This run uses the IHP SG13G2 PDK with a modified .lib file. The gates' delay, capacitance and power values were changed, so the results differ from those of the original IHP SG13G2. The other PDK files (.lef, .gds, wire RC) are unchanged.

[config.mk]
export PLATFORM = ihp-sg13g2
export DESIGN_NAME = pipeline_perf_counter
export DESIGN_NICKNAME = d
export VERILOG_FILES = /design/src/rtl/pipeline_perf_counter.sv
export SDC_FILE = /design/constraint.sdc
export NUM_CORES = 1
export LEC_CHECK = 0
export BUFFER_PORTS_ARGS = -buffer_cell sg13g2_buf_2
export CAP_MARGIN = 20
export CORE_MARGIN = 20
export CORE_UTILIZATION = 35
export DETAILED_ROUTE_END_ITERATION = 16
export LIB_FILES = /design/modified/sg13g2_stdcell_typ_1p20V_25C.lib
export PLACE_DENSITY_LB_ADDON = 0.2
export SETUP_SLACK_MARGIN = 0.1
export SLEW_MARGIN = 40
export SYNTH_ARGS = -nofsm -noshare
export SYNTH_HDL_FRONTEND = slang
export SYNTH_SLANG_ARGS = --single-unit
[constraint.sdc]
create_clock -name clk_i -period 2.52 [get_ports clk_i]
set_input_delay 0.504 -clock clk_i [delete_from_list [all_inputs] [get_ports clk_i]]
set_output_delay 0.504 -clock clk_i [all_outputs]
set_load 0.005 [all_outputs]
[src/rtl/pipeline_perf_counter.sv]
// pipeline_perf_counter
//   On-chip event monitor for the 5-stage CPU pipeline. Counts run cycles and
//   NUM_CH per-cycle event strobes, stops after CYCLE_LIMIT counted cycles and
//   exposes every counter plus a sticky overflow map through a registered,
//   one-cycle-latency read port.
//   Optional feature macro: PERF_CNT_SNAPSHOT_EN adds shadow registers loaded
//   by snap_i. When the macro is defined, reads return the shadow copy instead
//   of the live counters.
module pipeline_perf_counter #(
   parameter int NUM_CH      = 4,
   parameter int CNT_W       = 32,
   parameter int CYCLE_LIMIT = 64,
   parameter bit SAT_MODE    = 1'b1,
   parameter int AW          = 4
) (
   input  logic              clk_i,
   input  logic              rst_n_i,
   input  logic              start_i,
   input  logic              clear_i,
   input  logic [NUM_CH-1:0] ev_i,
   input  logic              snap_i,
   input  logic              rd_en_i,
   input  logic [AW-1:0]     rd_addr_i,
   output logic [CNT_W-1:0]  rd_data_o,
   output logic              rd_valid_o,
   output logic              busy_o,
   output logic              done_o
);

   localparam logic [1:0] ST_IDLE  = 2'd0;
   localparam logic [1:0] ST_RUN   = 2'd1;
   localparam logic [1:0] ST_PAUSE = 2'd2;
   localparam logic [1:0] ST_DONE  = 2'd3;

   localparam logic [CNT_W-1:0] CNT_MAX   = {CNT_W{1'b1}};
   localparam logic [CNT_W-1:0] LIMIT_VAL = CNT_W'(CYCLE_LIMIT);
   localparam logic [AW-1:0]    OVF_ADDR  = AW'(NUM_CH + 1);

   logic [1:0]       state_q, state_d;
   logic [CNT_W-1:0] cycle_q, cycle_d;
   logic [CNT_W-1:0] ch_q [NUM_CH];
   logic [CNT_W-1:0] ch_d [NUM_CH];
   logic [NUM_CH:0]  ovf_q, ovf_d;
   logic             count_en;

   // Values presented to the read mux (live or shadow).
   logic [CNT_W-1:0] rd_cycle;
   logic [CNT_W-1:0] rd_ch [NUM_CH];
   logic [NUM_CH:0]  rd_ovf;
   logic [CNT_W-1:0] rd_mux;

   // One increment step: all-ones either sticks or rolls over to zero.
   function automatic logic [CNT_W-1:0] bump(input logic [CNT_W-1:0] v);
      if (v == CNT_MAX) return SAT_MODE ? CNT_MAX : '0;
      return v + CNT_W'(1);
   endfunction

   // Next FSM state and counter values for the coming edge.
   always_comb begin
      // NOTE: every always_comb target gets a default first so no path infers a latch.
      state_d  = state_q;
      cycle_d  = cycle_q;
      ch_d     = ch_q;
      ovf_d    = ovf_q;
      count_en = (state_q == ST_RUN) && start_i;

      case (state_q)
         ST_IDLE:  if (start_i)  state_d = ST_RUN;
         ST_PAUSE: if (start_i)  state_d = ST_RUN;
         ST_RUN:   if (!start_i) state_d = ST_PAUSE;
         default:  state_d = state_q;
      endcase

      if (count_en) begin
         cycle_d = bump(cycle_q);
         if (cycle_q == CNT_MAX) ovf_d[0] = 1'b1;
         for (int k = 0; k < NUM_CH; k++) begin
            if (ev_i[k]) begin
               ch_d[k] = bump(ch_q[k]);
               if (ch_q[k] == CNT_MAX) ovf_d[k+1] = 1'b1;
            end
         end
         // The edge that reaches the limit still counts its events.
         if (CYCLE_LIMIT != 0 && cycle_d == LIMIT_VAL) state_d = ST_DONE;
      end
   end

   // FSM and counter registers; clear_i overrides any counting on its edge.
   always_ff @(posedge clk_i or negedge rst_n_i) begin
      // NOTE: non-blocking assignments so every flop here sees the pre-edge values.
      if (!rst_n_i) begin
         state_q <= ST_IDLE;
         cycle_q <= '0;
         ovf_q   <= '0;
         // NOTE: the channel array is flops rather than RAM, so it is async-reset like the rest.
         for (int k = 0; k < NUM_CH; k++) ch_q[k] <= '0;
      end else if (clear_i) begin
         state_q <= ST_IDLE;
         cycle_q <= '0;
         ovf_q   <= '0;
         for (int k = 0; k < NUM_CH; k++) ch_q[k] <= '0;
      end else begin
         state_q <= state_d;
         cycle_q <= cycle_d;
         ovf_q   <= ovf_d;
         ch_q    <= ch_d;
      end
   end

`ifdef PERF_CNT_SNAPSHOT_EN
   logic [CNT_W-1:0] cycle_s;
   logic [CNT_W-1:0] ch_s [NUM_CH];
   logic [NUM_CH:0]  ovf_s;

   // Shadow copy of the post-update counters, loaded on snap_i.
   always_ff @(posedge clk_i or negedge rst_n_i) begin
      if (!rst_n_i) begin
         cycle_s <= '0;
         ovf_s   <= '0;
         for (int k = 0; k < NUM_CH; k++) ch_s[k] <= '0;
      end else if (clear_i) begin
         cycle_s <= '0;
         ovf_s   <= '0;
         for (int k = 0; k < NUM_CH; k++) ch_s[k] <= '0;
      end else if (snap_i) begin
         cycle_s <= cycle_d;
         ovf_s   <= ovf_d;
         ch_s    <= ch_d;
      end
   end

   assign rd_cycle = cycle_s;
   assign rd_ch    = ch_s;
   assign rd_ovf   = ovf_s;
`else
   // Without shadow registers the snapshot strobe has no function.
   logic snap_unused;
   assign snap_unused = snap_i;

   assign rd_cycle = cycle_q;
   assign rd_ch    = ch_q;
   assign rd_ovf   = ovf_q;
`endif

   // Address decode; unmapped addresses read as zero.
   always_comb begin
      rd_mux = '0;
      if (rd_addr_i == '0)
         rd_mux = rd_cycle;
      else if (rd_addr_i == OVF_ADDR)
         rd_mux = CNT_W'(rd_ovf);
      for (int k = 0; k < NUM_CH; k++) begin
         if (rd_addr_i == AW'(k + 1)) rd_mux = rd_ch[k];
      end
   end

   // Registered read port: data holds between accepted reads.
   always_ff @(posedge clk_i or negedge rst_n_i) begin
      if (!rst_n_i) begin
         rd_data_o  <= '0;
         rd_valid_o <= 1'b0;
      end else begin
         rd_valid_o <= rd_en_i;
         if (rd_en_i) rd_data_o <= rd_mux;
      end
   end

   assign busy_o = (state_q == ST_RUN) || (state_q == ST_PAUSE);
   assign done_o = (state_q == ST_DONE);

endmodule

[ihp-sg13g2_excerpts/config.mk]
# Some lines of ihp-sg13g2/config.mk
# A value set with ?= is a default, which the design's own settings replace.
export DONT_USE_CELLS += \
sg13g2_lgcp_1 \
sg13g2_sighold \
sg13g2_slgcp_1 \
sg13g2_dfrbp_2
export IO_PLACER_V ?= Metal2
export IO_PLACER_H ?= Metal3
export CORE_MARGIN ?= 17.5
export PLACE_DENSITY ?= 0.65
export MIN_ROUTING_LAYER    ?= Metal2
export MAX_ROUTING_LAYER    ?= Metal5
[ihp-sg13g2_excerpts/tech.lef]
# Some lines of ihp-sg13g2/lef/sg13g2_tech.lef
LAYER Metal2
  TYPE ROUTING ;
  DIRECTION VERTICAL ;
  PITCH 0.48 ;
  WIDTH 0.20 ;
END Metal2
LAYER Metal3
  TYPE ROUTING ;
  DIRECTION HORIZONTAL ;
  PITCH 0.42 ;
  WIDTH 0.20 ;
END Metal3
LAYER Metal4
  TYPE ROUTING ;
  DIRECTION VERTICAL ;
  PITCH 0.48 ;
  WIDTH 0.20 ;
END Metal4
LAYER Metal5
  TYPE ROUTING ;
  DIRECTION HORIZONTAL ;
  PITCH 0.42 ;
  WIDTH 0.20 ;
END Metal5
# Some lines of ihp-sg13g2/lef/sg13g2_stdcell.lef
SITE CoreSite
  CLASS CORE ;
  SIZE 0.48 BY 3.78 ;
END CoreSite
[ihp-sg13g2_excerpts/setRC.tcl]
# Some lines of ihp-sg13g2/setRC.tcl
# kohm/um and pF/um, for estimates until the routed wires are extracted.
set_layer_rc -layer Metal2 -resistance 2.53519E-03 -capacitance 1.69121E-04
set_layer_rc -layer Metal3 -resistance 1.54329E-03 -capacitance 1.82832E-04
set_layer_rc -layer Metal4 -resistance 6.31424E-04 -capacitance 1.66454E-04
set_layer_rc -layer Metal5 -resistance 6.84051E-04 -capacitance 8.57431E-05
set_wire_rc -signal -resistance 2.07259E-03 -capacitance 1.73072E-04
set_wire_rc -clock -resistance 2.48603E-03 -capacitance 1.44812E-04
[ihp-sg13g2_excerpts/modified/cells.lib]
/* Modified .lib (not the original IHP SG13G2 values) */
/* Excerpt of the modified library that the flow read. It holds, for a selection of cell families,
   the type with the most instances after synthesis (run 1). It also covers part of the worst setup
   path after synthesis (run 1). Delay tables are given for some arcs of that path, cut to the rows
   and columns near its slews and loads. The other tables are samples, cut to their first index
   points. Other cells, attributes and tables are omitted. */
/* /design/modified/sg13g2_stdcell_typ_1p20V_25C.lib (modified) */
library (sg13g2_stdcell_typ_1p20V_25C) {
  delay_model : table_lookup;
  capacitive_load_unit (1,pf);
  leakage_power_unit : "1pW";
  time_unit : "1ns";
  voltage_unit : "1V";
  nom_voltage : 1.2;
  power_lut_template (POWER_7x7ds1) {
    variable_1 : input_transition_time;
    variable_2 : total_output_net_capacitance;
  }
  lu_table_template (TIMING_DELAY_7x7ds1) {
    variable_1 : input_net_transition;
    variable_2 : total_output_net_capacitance;
  }
  power_lut_template (passive_POWER_7x1ds1) {
    variable_1 : input_transition_time;
  }
  cell (sg13g2_a21oi_2) {
    area : 14.5152;
    pin (Y) {
      direction : "output";
      function : "!((A1*A2)+B1)";
      timing () {
        related_pin : "A1";
        timing_sense : negative_unate;
        timing_type : combinational;
        cell_rise (TIMING_DELAY_7x7ds1) {
          index_1 ("0.0186, 0.0966");
          index_2 ("0.001, 0.0468");
          values ( \
            "0.0725716, 0.303484", \
            "0.114406, 0.358518" \
          );
        }
      }
    }
    pin (A1) {
      direction : "input";
      capacitance : 0.00778947;
    }
    pin (A2) {
      direction : "input";
      capacitance : 0.00814758;
    }
    pin (B1) {
      direction : "input";
      capacitance : 0.00755775;
    }
  }
  cell (sg13g2_a22oi_1) {
    area : 10.8486;
    cell_leakage_power : 108.315;
    pin (Y) {
      direction : "output";
      function : "!((A1*A2)+(B1*B2))";
    }
    pin (A1) {
      direction : "input";
      capacitance : 0.00415884;
    }
    pin (A2) {
      direction : "input";
      capacitance : 0.00414822;
    }
    pin (B1) {
      direction : "input";
      capacitance : 0.00407075;
    }
    pin (B2) {
      direction : "input";
      capacitance : 0.00404062;
    }
  }
  cell (sg13g2_and2_1) {
    area : 9.072;
    cell_leakage_power : 103.208;
    pin (X) {
      direction : "output";
      function : "(A*B)";
      timing () {
        related_pin : "A";
        timing_sense : positive_unate;
        timing_type : combinational;
        cell_rise (TIMING_DELAY_7x7ds1) {
          index_1 ("0.0186, 0.0966");
          index_2 ("0.001, 0.0234, 0.039");
          values ( \
            "0.0895016, 0.182361, 0.24136", \
            "0.132958, 0.227131, 0.286027" \
          );
        }
      }
    }
    pin (A) {
      direction : "input";
      capacitance : 0.00315277;
    }
    pin (B) {
      direction : "input";
      capacitance : 0.00314479;
    }
  }
  cell (sg13g2_buf_1) {
    area : 7.2576;
    cell_leakage_power : 118.039;
    pin (X) {
      direction : "output";
      function : "A";
    }
    pin (A) {
      direction : "input";
      capacitance : 0.00282924;
    }
  }
  cell (sg13g2_buf_4) {
    area : 14.5152;
    pin (X) {
      direction : "output";
      function : "A";
      timing () {
        related_pin : "A";
        timing_sense : positive_unate;
        timing_type : combinational;
        cell_fall (TIMING_DELAY_7x7ds1) {
          index_1 ("0.0966, 0.174");
          index_2 ("0.001, 0.0936, 0.156");
          values ( \
            "0.10983, 0.181561, 0.220688", \
            "0.136978, 0.211003, 0.250095" \
          );
        }
      }
    }
    pin (A) {
      direction : "input";
      capacitance : 0.00462769;
    }
  }
  cell (sg13g2_dfrbpq_1) {
    area : 48.9888;
    cell_leakage_power : 536.042;
    pin (Q) {
      direction : "output";
      function : "IQ";
      timing () {
        related_pin : "CLK";
        timing_sense : non_unate;
        timing_type : rising_edge;
        cell_rise (TIMING_DELAY_7x7ds1) {
          index_1 ("0.0186, 0.0966");
          index_2 ("0.001, 0.0234, 0.039");
          values ( \
            "0.161001, 0.228203, 0.272818", \
            "0.199699, 0.267493, 0.312228" \
          );
        }
      }
    }
    pin (CLK) {
      direction : "input";
      capacitance : 0.00307434;
      internal_power () {
        rise_power (passive_POWER_7x1ds1) {
          index_1 ("0.0186, 0.0966, 0.174");
          values ( \
            "0.0118201, 0.0114067, 0.011435" \
          );
        }
      }
    }
    pin (D) {
      direction : "input";
      capacitance : 0.00157578;
    }
    pin (RESET_B) {
      direction : "input";
      capacitance : 0.00564619;
    }
    ff (IQ,IQN) {
      clear : "RESET_B'";
      clocked_on : "CLK";
      next_state : "D";
    }
  }
  cell (sg13g2_inv_1) {
    area : 5.4432;
    cell_leakage_power : 45.3623;
    pin (Y) {
      direction : "output";
      function : "!(A)";
      timing () {
        related_pin : "A";
        timing_sense : negative_unate;
        timing_type : combinational;
        cell_rise (TIMING_DELAY_7x7ds1) {
          index_1 ("0.0186, 0.0966");
          index_2 ("0.001, 0.0234");
          values ( \
            "0.0257059, 0.106121", \
            "0.0497917, 0.159224" \
          );
        }
      }
    }
    pin (A) {
      direction : "input";
      capacitance : 0.00378503;
    }
  }
  cell (sg13g2_mux2_1) {
    area : 18.144;
    cell_leakage_power : 182.291;
    pin (X) {
      direction : "output";
      function : "(!S*A0)+(S*A1)";
      timing () {
        related_pin : "A0";
        timing_sense : positive_unate;
        timing_type : combinational;
        cell_rise (TIMING_DELAY_7x7ds1) {
          index_1 ("0.0186, 0.0966, 0.174");
          index_2 ("0.001, 0.0234");
          values ( \
            "0.0894269, 0.169364", \
            "0.129626, 0.209939", \
            "0.156981, 0.238305" \
          );
        }
      }
    }
    pin (A0) {
      direction : "input";
      capacitance : 0.00305861;
    }
    pin (A1) {
      direction : "input";
      capacitance : 0.00317307;
    }
    pin (S) {
      direction : "input";
      capacitance : 0.00555534;
    }
  }
  cell (sg13g2_nand3_1) {
    area : 9.072;
    cell_leakage_power : 98.5188;
    pin (Y) {
      direction : "output";
      function : "!(A*B*C)";
      internal_power () {
        related_pin : "C";
        rise_power (POWER_7x7ds1) {
          index_1 ("0.0186, 0.0966, 0.174");
          index_2 ("0.001, 0.0234, 0.039");
          values ( \
            "0.00316658, 0.00318263, 0.00312929", \
            "0.00288072, 0.00303897, 0.00303117", \
            "0.00296136, 0.00296303, 0.00300583" \
          );
        }
      }
    }
    pin (A) {
      direction : "input";
      capacitance : 0.00351332;
    }
    pin (B) {
      direction : "input";
      capacitance : 0.00367158;
    }
    pin (C) {
      direction : "input";
      capacitance : 0.00363459;
    }
  }
  cell (sg13g2_nand4_1) {
    area : 10.8864;
    pin (Y) {
      direction : "output";
      function : "!(A*B*C*D)";
      timing () {
        related_pin : "D";
        timing_sense : negative_unate;
        timing_type : combinational;
        cell_fall (TIMING_DELAY_7x7ds1) {
          index_1 ("0.3294, 0.6408");
          index_2 ("0.001, 0.0234, 0.039");
          values ( \
            "0.215011, 0.499161, 0.677599", \
            "0.264564, 0.595552, 0.786217" \
          );
        }
      }
    }
    pin (A) {
      direction : "input";
      capacitance : 0.00350266;
    }
    pin (B) {
      direction : "input";
      capacitance : 0.00367261;
    }
    pin (C) {
      direction : "input";
      capacitance : 0.00369547;
    }
    pin (D) {
      direction : "input";
      capacitance : 0.00365919;
    }
  }
  cell (sg13g2_nor2_1) {
    area : 7.2576;
    cell_leakage_power : 68.8265;
    pin (Y) {
      direction : "output";
      function : "!(A+B)";
    }
    pin (A) {
      direction : "input";
      capacitance : 0.00291905;
    }
    pin (B) {
      direction : "input";
      capacitance : 0.0028023;
    }
  }
  cell (sg13g2_nor4_2) {
    area : 21.7728;
    pin (Y) {
      direction : "output";
      function : "!(A+B+C+D)";
      timing () {
        related_pin : "B";
        timing_sense : negative_unate;
        timing_type : combinational;
        cell_rise (TIMING_DELAY_7x7ds1) {
          index_1 ("0.0186, 0.0966");
          index_2 ("0.001, 0.0468");
          values ( \
            "0.146835, 0.526068", \
            "0.181845, 0.562913" \
          );
        }
      }
      timing () {
        related_pin : "C";
        timing_sense : negative_unate;
        timing_type : combinational;
        cell_rise (TIMING_DELAY_7x7ds1) {
          index_1 ("0.0966, 0.174");
          index_2 ("0.001, 0.0468, 0.078");
          values ( \
            "0.158928, 0.541828, 0.797128", \
            "0.18089, 0.575345, 0.830975" \
          );
        }
      }
    }
    pin (A) {
      direction : "input";
      capacitance : 0.00552852;
    }
    pin (B) {
      direction : "input";
      capacitance : 0.00548847;
    }
    pin (C) {
      direction : "input";
      capacitance : 0.00544518;
    }
    pin (D) {
      direction : "input";
      capacitance : 0.00531261;
    }
  }
  cell (sg13g2_o21ai_1) {
    area : 9.072;
    cell_leakage_power : 117.775;
    pin (Y) {
      direction : "output";
      function : "!((A1+A2)*B1)";
      timing () {
        related_pin : "A1";
        timing_sense : negative_unate;
        timing_type : combinational;
        cell_rise (TIMING_DELAY_7x7ds1) {
          index_1 ("0.0186, 0.0966, 0.174");
          index_2 ("0.001, 0.0234, 0.039");
          values ( \
            "0.0775361, 0.259407, 0.383941", \
            "0.110604, 0.296997, 0.42186", \
            "0.132105, 0.329167, 0.454487" \
          );
        }
      }
      internal_power () {
        related_pin : "B1";
        rise_power (POWER_7x7ds1) {
          index_1 ("0.0186, 0.0966, 0.174");
          index_2 ("0.001, 0.0234, 0.039");
          values ( \
            "0.00188149, 0.00245205, 0.00244358", \
            "0.0017111, 0.00218983, 0.00223313", \
            "0.00187584, 0.00202912, 0.00218061" \
          );
        }
      }
    }
    pin (A1) {
      direction : "input";
      capacitance : 0.00404586;
    }
    pin (A2) {
      direction : "input";
      capacitance : 0.00400872;
    }
    pin (B1) {
      direction : "input";
      capacitance : 0.00385156;
    }
  }
  cell (sg13g2_or4_1) {
    area : 14.5152;
    cell_leakage_power : 129.073;
    pin (X) {
      direction : "output";
      function : "(A+B+C+D)";
      timing () {
        related_pin : "A";
        timing_sense : positive_unate;
        timing_type : combinational;
        cell_rise (TIMING_DELAY_7x7ds1) {
          index_1 ("0.0186, 0.0966");
          index_2 ("0.001, 0.0234, 0.039");
          values ( \
            "0.098623, 0.200299, 0.264809", \
            "0.16152, 0.262972, 0.327504" \
          );
        }
      }
    }
    pin (A) {
      direction : "input";
      capacitance : 0.00341596;
    }
    pin (B) {
      direction : "input";
      capacitance : 0.00329624;
    }
    pin (C) {
      direction : "input";
      capacitance : 0.00325299;
    }
    pin (D) {
      direction : "input";
      capacitance : 0.00314462;
    }
  }
  cell (sg13g2_xor2_1) {
    area : 14.5152;
    cell_leakage_power : 160.791;
    pin (X) {
      direction : "output";
      function : "(A^B)";
      timing () {
        related_pin : "A";
        timing_sense : non_unate;
        timing_type : combinational;
        cell_rise (TIMING_DELAY_7x7ds1) {
          index_1 ("0.0186, 0.0966, 0.174");
          index_2 ("0.001, 0.0234, 0.039");
          values ( \
            "0.062837, 0.204014, 0.300705", \
            "0.0934534, 0.239431, 0.336437", \
            "0.11219, 0.269244, 0.367062" \
          );
        }
      }
    }
    pin (A) {
      direction : "input";
      capacitance : 0.00586018;
    }
    pin (B) {
      direction : "input";
      capacitance : 0.00523832;
    }
  }
}
The following results are with the modified .lib, not the original.
# Cells and area after synthesis (run 1), for the excerpt's cell types

Cells by type:

| cell type                     | number | total area (um2) |
|---|---|---|
| dfrbpq_1                      | 200    | 9797.8 |
| o21ai_1                       | 111    | 1007.0 |
| buf_1                         | 92     | 667.7 |
| nand3_1                       | 85     | 771.1 |
| nand4_1                       | 65     | 707.6 |
| a22oi_1                       | 65     | 705.2 |
| nor2_1                        | 57     | 413.7 |
| xor2_1                        | 52     | 754.8 |
| inv_1                         | 48     | 261.3 |
| and2_1                        | 40     | 362.9 |
| mux2_1                        | 30     | 544.3 |
| a21oi_2                       | 20     | 290.3 |
| nor4_2                        | 7      | 152.4 |
| or4_1                         | 6      | 87.1 |
| buf_4                         | 4      | 58.1 |
| types not in the excerpt (18) | 339    | 3579.8 |
| total                         | 1221   | 20161.0 |

# Slew, load and delay along the worst setup path after synthesis (run 1)

No wires, ideal clock.

Path type: input -> register
Input arrival: 0.5040 ns

Arc by arc:

| cell type | timing arc | transitions  | input slew (ns) | output load (pF) | arc delay (ns) | output arrival (ns) |
|---|---|---|---|---|---|---|
| nand3b_1  | B to Y     | rise to fall | 0.0000          | 0.0100           | 0.1471         | 0.6511 |
| buf_4     | A to X     | fall to fall | 0.1569          | 0.0387           | 0.1609         | 0.8120 |
| nor4_2    | B to Y     | fall to rise | 0.0530          | 0.0268           | 0.3759         | 1.1879 |
| nand4_1   | D to Y     | rise to fall | 0.4011          | 0.0054           | 0.2846         | 1.4725 |
| nor4_2    | C to Y     | fall to rise | 0.1737          | 0.0160           | 0.3096         | 1.7821 |
| nand2_1   | B to Y     | rise to fall | 0.2851          | 0.0044           | 0.1543         | 1.9365 |
| buf_4     | A to X     | fall to fall | 0.0986          | 0.0663           | 0.1612         | 2.0976 |
| buf_16    | A to X     | fall to fall | 0.0717          | 0.0786           | 0.1126         | 2.2102 |
| a21oi_2   | A1 to Y    | fall to rise | 0.0353          | 0.0016           | 0.0844         | 2.2946 |

Arrival: 2.2946 ns
Data required time: 2.3680 ns
Slack: 0.0734 ns

The following results are with the modified .lib, not the original.
==> results_dict.tcl, run 1 <==
set metrics [dict create \
    wl_per_cell_um 32.0 \
    violations "max-fanout violations" \
    yosys_warnings 1 \
    clk_latency_ps 460 \
    ant_nets 0 \
    coreArea_um2 56100 \
    setup_violations 0 \
    drive_gt1_share_pct 11.9 \
    htreeDepth 5 \
    pre_cts_slack_ps -6.16 \
    end_kind "register" \
    max_freq_mhz 447 \
    final.period_utilization_pct 88.8 \
    fill_cells 3491 \
    cts_hold_buf 0 \
    ios 49 \
    grt.total_usage_pct 7.75 \
    clk_pin_slew_worst_paths_ps 30 \
    chipWidth_um 280 \
    drc 0 \
    grt_pass1_wl_um 69900 \
    vias_per_cell 6.68 \
    cts_buffers 49 \
    period_minus_slack_ps 2240 \
    synth_cell_types 33 \
    yosys_register_bits 200 \
    grt_start_max_net_pins 17 \
    fanout_violations 1 \
    layout.nets 1433 \
    grt_pass1_vias 9860 \
    post-dp-hpwl_um 36100 \
    avgSynthCellArea_um2 16.5 \
    via_count 9514 \
    tap_cells 0 \
    synthesis.area_um2 20200 \
    hold_ws_ps 332 \
    start_kind "register" \
    final_cells 1425 \
    leakage_nw 2080 \
    post-route-util_pct 40.9 \
    setup.worst_path.class "register to register" \
    netlist_instances 1221 \
    post-place-cells 1363 \
    finalWirelength_um 45600 \
    finClkSkew_ps 7.94 \
    synth_top_area_share_pct 48.6 \
    grt_setup_unrepaired "no" \
    die_y_um 280 \
    arrival_ps 2550 \
    clock_path_buffers 3 \
    synth_seq_area_share_pct 48.6 \
    rows 62 \
    start_util_pct 35.9 \
    status "complete, but fails checks" \
    powerDensity_nw_per_um2 360 \
    cp.required_ps 2830 \
    ir_drop_mv 15.3 \
    io_buffer_count 47 \
    hold_class "register to register" \
    cts_tree "built" \
    maxCapViolations 0 \
    netlist_top_cells_area "dfrbpq_1 (49%), o21ai_1 (5.0%), nand3_1 (3.8%), xor2_1 (3.7%), nand4_1 (3.5%)" \
    diodes 0 \
    overflow 0 \
    cts.sinks 200 \
    tns_ps 0 \
    root_buffer "buf_8" \
    worst_pin_slew_ps 438 \
    gp_congestion 0.477 \
    setup_slack_ps 281 \
    first_iter_violations 465 \
    slew_violations 0 \
    hold_viol_final 0 \
    slew_headroom_pct 82.5 \
    synth_top_cell_by_area "dfrbpq_1" \
    crit_fanout 6 \
    syn_to_final_growth_pct 13.8 \
    syn_nets 1235 \
    antenna_found_initial 0 \
    die-area_um2 78400 \
    dr.pass1.iters 4 \
    r2r_setup_slack_ps 280 \
]
routing by layer:
| layer | global-route usage (%) | vias to the layer above | routed length [um] |
|---|---|---|---|
| Metal5 | 0 | - | 73 |
| Metal4 | 0.269 | 4 | 1180 |
| Metal3 | 13.2 | 176 | 21400 |
| Metal2 | 18.0 | 4394 | 23000 |
| Metal1 | - | 4940 | - |
critical path, stage by stage (launching register included):
cell and delay (ps):
dfrbpq_1 280, nand4_1 270, buf_1 150, or4_1 420
or4_1 380, buf_1 190, and3_1 180, and2_1 110
nor3_1 120
through the flow:
step                instance area (um^2)  power (mW)
floorplan                          20200        4.76
global placement                   21300        4.90
detailed placement                 21300        4.90
CTS                                22900        8.31
global route                       22900        8.47
finish                             22900        8.27
what timing repair did:
item	CTS	global route
endpoints found under the setup margin	0	45
setup buffers	0	5
gates resized for setup	0	4
final cells by class:
type | instances | area (um^2) | area share [%]
Clock buffer | 57 | 1580 | 6.87
Timing Repair Buffer | 253 | 2060 | 8.99
Sequential cell | 200 | 9800 | 42.7
Multi-Input combinational cell | 867 | 9240 | 40.3
Inverter | 48 | 261 | 1.14
flip-flops by register name, indices dropped and copies added (netlist names):
signal and count:
ovf_q 5, rd_data_o 32, ch_q 128, cycle_q 32, state_q 2, rd_valid_o 1
cells in the mapped netlist, drive strengths merged:
cell type    n
or4          6
and3        16
or2          5
nand3       85
inv         48
nand2       83
nand2b       6
dfrbpq     200
nor2        58
nor4        21
xor2        52
a21oi       74
o21ai      111
nor2b       22
xnor2       37
nand3b       3
mux2        30
nand4       65
and4        31
nor3        38
a221oi      14
or3          3
buf        106
a21o         2
a22oi       65
and2        40
worst paths after layout:
kind	startpoint	to	cells past startpoint
max in group asynchronous	rst_n_i	rd_data_o[0]$_DFFE_PN0P_	4
worst min register to register	ovf_q[0]$_DFFE_PN0P_	ovf_q[0]$_DFFE_PN0P_	2
worst max-delay path	cycle_q[8]$_DFFE_PN0P_	cycle_q[1]$_DFFE_PN0P_	8
worst max register to register	cycle_q[8]$_DFFE_PN0P_	cycle_q[1]$_DFFE_PN0P_	8
worst min-delay path	ovf_q[0]$_DFFE_PN0P_	ovf_q[0]$_DFFE_PN0P_	2
min in group asynchronous	rst_n_i	ch_q[54]$_DFFE_PN0P_	2
placed cells by master, fill, tap and decap left out, drive strengths merged:
cell type,n
buf,310
dfrbpq,200
o21ai,111
nand3,85
nand2,83
a21oi,74
nand4,65
a22oi,65
nor2,58
xor2,52
inv,48
and2,40
nor3,38
xnor2,37
and4,31
mux2,30
nor2b,22
nor4,21
and3,16
a221oi,14
nand2b,6
or4,6
or2,5
nand3b,3
or3,3
a21o,2
power by group:
group,total [mW],internal [mW],switching (mW)
Combinational,0.226,0.0749,0.151
Clock,3.42,2.31,1.11
Sequential,4.62,4.61,0.00974
Total,8.27,6.99,1.27
cells by family after synthesis:
group / count (synthesis) / share of synthesized area (%)
DFF: 200 / 48.6
AOI/OAI and AO/OA: 266 / 13.5
xor gates and xnor gates: 89 / 6.41
muxes: 30 / 2.70
buffers and inverters: 154 / 5.71
and+or+nand+nor: 482 / 23.1
Power figures use the tool's default switching activity.
==> run 2, diff against run 1 <==
--- a/config.mk
+++ b/config.mk
@@ -5,6 +5,7 @@
 export SDC_FILE = /design/constraint.sdc
 export NUM_CORES = 1
 export LEC_CHECK = 0
+export ABC_AREA = 1
 export BUFFER_PORTS_ARGS = -buffer_cell sg13g2_buf_2
 export CAP_MARGIN = 20
 export CORE_MARGIN = 20
==> constraint.sdc (replaced) <==
create_clock -name clk_i -period 2.1 [get_ports clk_i]
set_input_delay 0.42 -clock clk_i [delete_from_list [all_inputs] [get_ports clk_i]]
set_output_delay 0.42 -clock clk_i [all_outputs]
set_load 0.005 [all_outputs]
The following results are with the modified .lib, not the original.
==> run 2 against run 1 <==
- the run ends with max-fanout violations, negative setup slack unresolved
- via count increased by 35%
- critical path depth increased by 42
- sequential power increased by 21%
- non-clock buffer count increased by 542
- clock skew increased by 11 ps
- synthesized area increased by 2.1%
- cell area increased by 31%
- final cell count increased by 56%
- count of clock-buffer cells in the layout increased by 3
- utilization increased by 11 points
- largest cell class is now multi-input combinational cells
- die area increased by 1.8%
==> results_dict.tcl, run 2 <==
set metrics [dict create \
    p_int_mw 8.54 \
    drive_gt1_share_pct 25.2 \
    layout.nets 2223 \
    largest_register "ch_q" \
    final_cells 2218 \
    io_buffer_count 47 \
    grt_start_max_net_pins 17 \
    die_y_um 283 \
    slowest_delay_ps 200 \
    gp_congestion 0.487 \
    tap_cells 0 \
    cts_buffers 49 \
    antenna_found_initial 0 \
    clock_path_buffers 3 \
    maxCapViolations 0 \
    period_minus_slack_ps 4530 \
    overflow 0 \
    p_clk_share_pct 40.7 \
    synthTopCellsByCount "nand2_1 (262), dfrbpq_1 (200), inv_1 (170)" \
    synth.most_common_cell "nand2_1" \
    synth_cell_types 32 \
    grt_pass1_wl_um 86000 \
    chipWidth_um 283 \
    coreArea_um2 57600 \
    end_kind "register" \
    hold_viol_final 0 \
    post-place-cells 1865 \
    dr.pass1.iters 4 \
    wl_per_cell_um 25.9 \
    die-area_um2 79800 \
    switching_share_pct 16.5 \
    hold_class "primary input to register" \
    final_common_cell "buf_1" \
    fanout_violations 1 \
    synth_top_area_share_pct 47.6 \
    cts_hold_buf 0 \
    htreeDepth 5 \
    yosys_warnings 1 \
    slew_headroom_pct 82.4 \
    start_util_pct 35.7 \
    path_buf_inv 43 \
    synthesis.area_um2 20600 \
    max_freq_mhz 221 \
    status "complete, but fails checks" \
    p_sw_mw 1.68 \
    ios 49 \
    crit_family "buffers and inverters" \
    cp.required_ps 2420 \
    grt_setup_unrepaired "yes" \
    min_delay_path_depth 2 \
    mostFrequentLayoutCells "buf_1 (556), dfrbpq_1 (186), inv_1 (166), buf_2 (166), nand2_1 (161)" \
    reg_top3 "ch_q (128), cycle_q (32), rd_data_o (32)" \
    violations "max-fanout violations, negative setup slack" \
    root_buffer "buf_8" \
    slew_violations 0 \
    finClkSkew_ps 19.1 \
    crit_top_cell "buf_1" \
    largest_reg_flops 128 \
    arrival_ps 4850 \
    grt_pass1_vias 12565 \
    grt.total_usage_pct 9.18 \
    first_iter_violations 723 \
    avgSynthCellArea_um2 14.3 \
    cts_tree "built" \
    setup.worst_path.class "register to register" \
    p_total_mw 10.2 \
    clk_pin_slew_worst_paths_ps 40 \
    finalWirelength_um 57400 \
    clk_latency_ps 470 \
    setup_violations 166 \
    diodes 0 \
    netlist_instances 1435 \
    vias_per_cell 5.80 \
    ir_drop_mv 7.09 \
    syn_to_final_growth_pct 45.4 \
    post-route-util_pct 52.0 \
    drc 0 \
    rows 63 \
    yosys_most_used_dff "dfrbpq_1" \
    start_kind "register" \
    synth_top_cell_by_area "dfrbpq_1" \
    leakage_nw 1870 \
    powerDensity_nw_per_um2 342 \
    ant_nets 0 \
    syn_nets 1449 \
    setup_slack_ps -2430 \
    tns_ps -282070 \
    worst_pin_slew_ps 441 \
    netlist_top_cells_area "dfrbpq_1 (48%), nand2_1 (9.2%), a22oi_1 (5.4%), nor2_1 (5.3%), o21ai_1 (5.0%)" \
    crit_fanout 3 \
    synth_seq_area_share_pct 47.6 \
    slowest_stage "dfrbpq_2" \
    seq_power_share_pct 54.8 \
    worst-path-stages 50 \
    post-dp-hpwl_um 40700 \
    final.period_utilization_pct 216 \
    via_count 12875 \
    cts.sinks 200 \
    power_frac_comb_pct 4.5 \
    yosys_register_bits 200 \
    worstRegToRegCells 50 \
]
## run 2: timing repair
action	CTS	global route
pin swaps	61	81
cloned	0	0
resized for setup	75	121
setup buffers	235	61
hold endpoints to repair	0	0
setup endpoints to repair	166	166
## run 2: logic make-up after synthesis
| family | count (synthesis) | synth area share, % |
|---|---|---|
| AOI/OAI and AO/OA | 310 | 15.3 |
| xor gates and xnor gates | 68 | 4.79 |
| buffers and inverters | 243 | 7.78 |
| DFF | 200 | 47.6 |
| muxes | 1 | 0.0881 |
| and+or+nand+nor | 613 | 24.5 |
## run 2: final timing paths
path                                 startpoint                     to  slack (ps)
setup / recovery           ch_q[96]$_DFFE_PN0P_  ch_q[102]$_DFFE_PN0P_       -2430
hold / removal                          clear_i   state_q[1]$_DFF_PN0_         230
setup reg to reg           ch_q[96]$_DFFE_PN0P_  ch_q[102]$_DFFE_PN0P_       -2430
hold reg to reg            ovf_q[4]$_DFFE_PN0P_   ovf_q[4]$_DFFE_PN0P_         340
max in group asynchronous               rst_n_i    ch_q[4]$_DFFE_PN0P_        1090
min in group asynchronous               rst_n_i  ch_q[122]$_DFFE_PN0P_         450
## run 2: final cells by class
class / count / area, um^2
fill: 3297 / 27700
multi-input combinational: 992 / 10000
sequential: 200 / 9820
timing repair buffer: 795 / 7510
clock buffer: 60 / 1600
inverter: 171 / 971
## run 2: power groups by stage
stage                     logic (mW)  registers (mW)  clock network (mW)
after global routing           0.498            5.61                4.36
after detailed placement       0.457            5.67                   0
final                          0.456            5.61                4.17
after CTS                      0.459            5.61                4.20
after global placement         0.456            5.66                   0
after floorplan                0.163            5.68                   0
## run 2: routing by layer
layer,GRT usage (%),wire length [um]
Metal2,23.3,30200
Metal3,13.9,23800
Metal4,0.607,3430
Metal5,0,0
## run 2: metrics by stage
stage	cell area [um^2]	hold slack (ps)	worst slack [ps]
after floorplan	21400	306	-2090
after global placement	25100	320	-1870
after global routing	29900	208	-2640
after CTS	28900	204	-1910
after detailed placement	25100	324	-1950
final	29900	227	-2430
==> run 3, diff against run 2 <==
--- a/config.mk
+++ b/config.mk
@@ -6,7 +6,7 @@
 export NUM_CORES = 1
 export LEC_CHECK = 0
 export ABC_AREA = 1
-export BUFFER_PORTS_ARGS = -buffer_cell sg13g2_buf_2
+export BUFFER_PORTS_ARGS = -buffer_cell sg13g2_buf_4
 export CAP_MARGIN = 20
 export CORE_MARGIN = 20
 export CORE_UTILIZATION = 35
The following results are with the modified .lib, not the original.
==> run 3 against run 2 <==
- the flow still finishes with violations (max-fanout violations, negative setup slack)
- register-to-register slack improved by 160 ps
- critical path depth fell by 10
- sequential power barely moved
- cell area fell by 0.78%
- routed wire length fell by 1.7%
- clock power barely moved
- count of clock-buffer cells in the layout did not move
- non-clock buffer count fell by 60
- critical path type unchanged
==> results_dict.tcl, run 3 (same netlist as run 2, synthesis figures left out) <==
set metrics [dict create \
    ios 49 \
    clk_pin_slew_worst_paths_ps 40 \
    cp.required_ps 2420 \
    setup.worst_path.class "register to register" \
    top_usage_layer "Metal2" \
    grt.total_usage_pct 9.06 \
    final.period_utilization_pct 208 \
    root_buffer "buf_8" \
    maxCapViolations 0 \
    finalWirelength_um 56400 \
    vias_per_cell 5.79 \
    worst_pin_slew_ps 403 \
    grt_use_metal3_pct 14.2 \
    drive_gt1_share_pct 25.0 \
    final_common_cell "buf_1" \
    grt_start_max_net_pins 17 \
    slew_headroom_pct 83.9 \
    ir_drop_mv 11.6 \
    p_total_mw 10.3 \
    crit_top_cell "buf_1" \
    htreeDepth 5 \
    metal2_usage_pct 22.1 \
    powerDensity_nw_per_um2 345 \
    syn_to_final_growth_pct 44.3 \
    cts.sinks 200 \
    end_kind "register" \
    largest_register "ch_q" \
    metal4_usage_pct 0.730 \
    clk_latency_ps 470 \
    violations "max-fanout violations, negative setup slack" \
    diodes 0 \
    arrival_ps 4700 \
    overflow 0 \
    setup_violations 166 \
    cts_hold_buf 0 \
    max_freq_mhz 229 \
    leakage_nw 1900 \
    hold_class "primary input to register" \
    layout.nets 2163 \
    wl_per_cell_um 26.1 \
    mostFrequentLayoutCells "buf_1 (516), dfrbpq_1 (186), nand2_1 (167)" \
    chipWidth_um 283 \
    die_y_um 283 \
    period_minus_slack_ps 4370 \
    die-area_um2 79800 \
    crit_fanout 2 \
    tap_cells 0 \
    tns_ps -269260 \
    reg_top3 "ch_q (128), cycle_q (32), rd_data_o (32)" \
    ant_nets 0 \
    antenna_found_initial 0 \
    start_kind "register" \
    gp_congestion 0.488 \
    fill_cells 3252 \
    coreArea_um2 57600 \
    grt_setup_unrepaired "yes" \
    dr.pass1.iters 5 \
    fanout_violations 1 \
    largest_reg_flops 128 \
    first_iter_violations 785 \
    rows 63 \
    hold_viol_final 0 \
    drc 0 \
    status "complete, but fails checks" \
    via_count 12490 \
    grt_pass1_wl_um 85000 \
    slowest_stage "a22oi_1" \
    cts_buffers 49 \
    io_buffer_count 47 \
    finClkSkew_ps 9.77 \
    cts_tree "built" \
    slowest_delay_ps 290 \
    setup_slack_ps -2270 \
    slew_violations 0 \
    post-dp-hpwl_um 40000 \
    clock_path_buffers 3 \
    grt_pass1_vias 12430 \
    start_util_pct 35.7 \
]
run 3: path summary, 6_finish.rpt:
path                                                from                  endpoint  slack, ps  depth (start not counted)
max in group asynchronous                        rst_n_i      ch_q[76]$_DFFE_PN0P_       1230                          4
worst max-delay path                ch_q[64]$_DFFE_PN0P_      ch_q[74]$_DFFE_PN0P_      -2270                         40
worst min-delay path                             clear_i      state_q[1]$_DFF_PN0_        160                          2
worst max register to register      ch_q[64]$_DFFE_PN0P_      ch_q[74]$_DFFE_PN0P_      -2270                         40
worst min register to register  rd_data_o[4]$_DFFE_PN0P_  rd_data_o[4]$_DFFE_PN0P_        340                          2
min in group asynchronous                        rst_n_i      state_q[1]$_DFF_PN0_        220                          1
run 3: final cells by class:
cell class	instances	area, um^2	share of cell area (%)
clock buffer	60	1600	5.38
inverter	171	967	3.26
multi-input combinational	992	10100	33.9
sequential	200	9820	33.1
timing repair buffer	735	7260	24.4
run 3: timing repair:
item | 4_1_cts | 5_1_grt
cloned | 0 | 0
endpoints found under the setup margin | 166 | 173
pin swaps | 65 | 76
setup buffers | 192 | 41
resized for setup | 74 | 101
endpoints found under the hold margin | 0 | 0
run 3: power by group:
group | switching [mW] | total [mW] | internal (mW)
combinational | 0.283 | 0.489 | 0.206
sequential | 0.0253 | 5.61 | 5.58
clock | 1.37 | 4.16 | 2.79
total | 1.68 | 10.3 | 8.58
run 3: worst max-delay path: cells and delay by family (launching register included):
| family | cells | cell delay, ps |
|---|---|---|
| flip-flops | 1 | 190 |
| buffers and inverters | 32 | 2670 |
| AND/OR/NAND/NOR | 6 | 940 |
| AO/OA/AOI/OAI | 1 | 290 |
| XOR/XNOR | 1 | 120 |
run 3: stage by stage:
| step | instances | utilization [%] | hold slack [ps] | setup WS, ps | cell area, um^2 |
|---|---|---|---|---|---|
| 3_3_place_gp | 1862 | 44.0 | 325 | -1720 | 25400 |
| 3_5_place_dp | 1865 | 44.1 | 331 | -1750 | 25400 |
| 5_1_grt | 2158 | 51.6 | 119 | -2400 | 29700 |
| 6_report | 2158 | 51.6 | 155 | -2270 | 29700 |
| 4_1_cts | 2117 | 50.2 | 124 | -1680 | 28900 |
| 2_1_floorplan | 1435 | - | 306 | -2090 | 21400 |
run 3: metal layers:
metal	vias up	wire length (um)	share of wire (%)
Metal3	472	23800	42
Metal1	6417	-	-
Metal2	5585	28500	51
Metal4	16	3820	6.8
Metal5	-	252	0.45
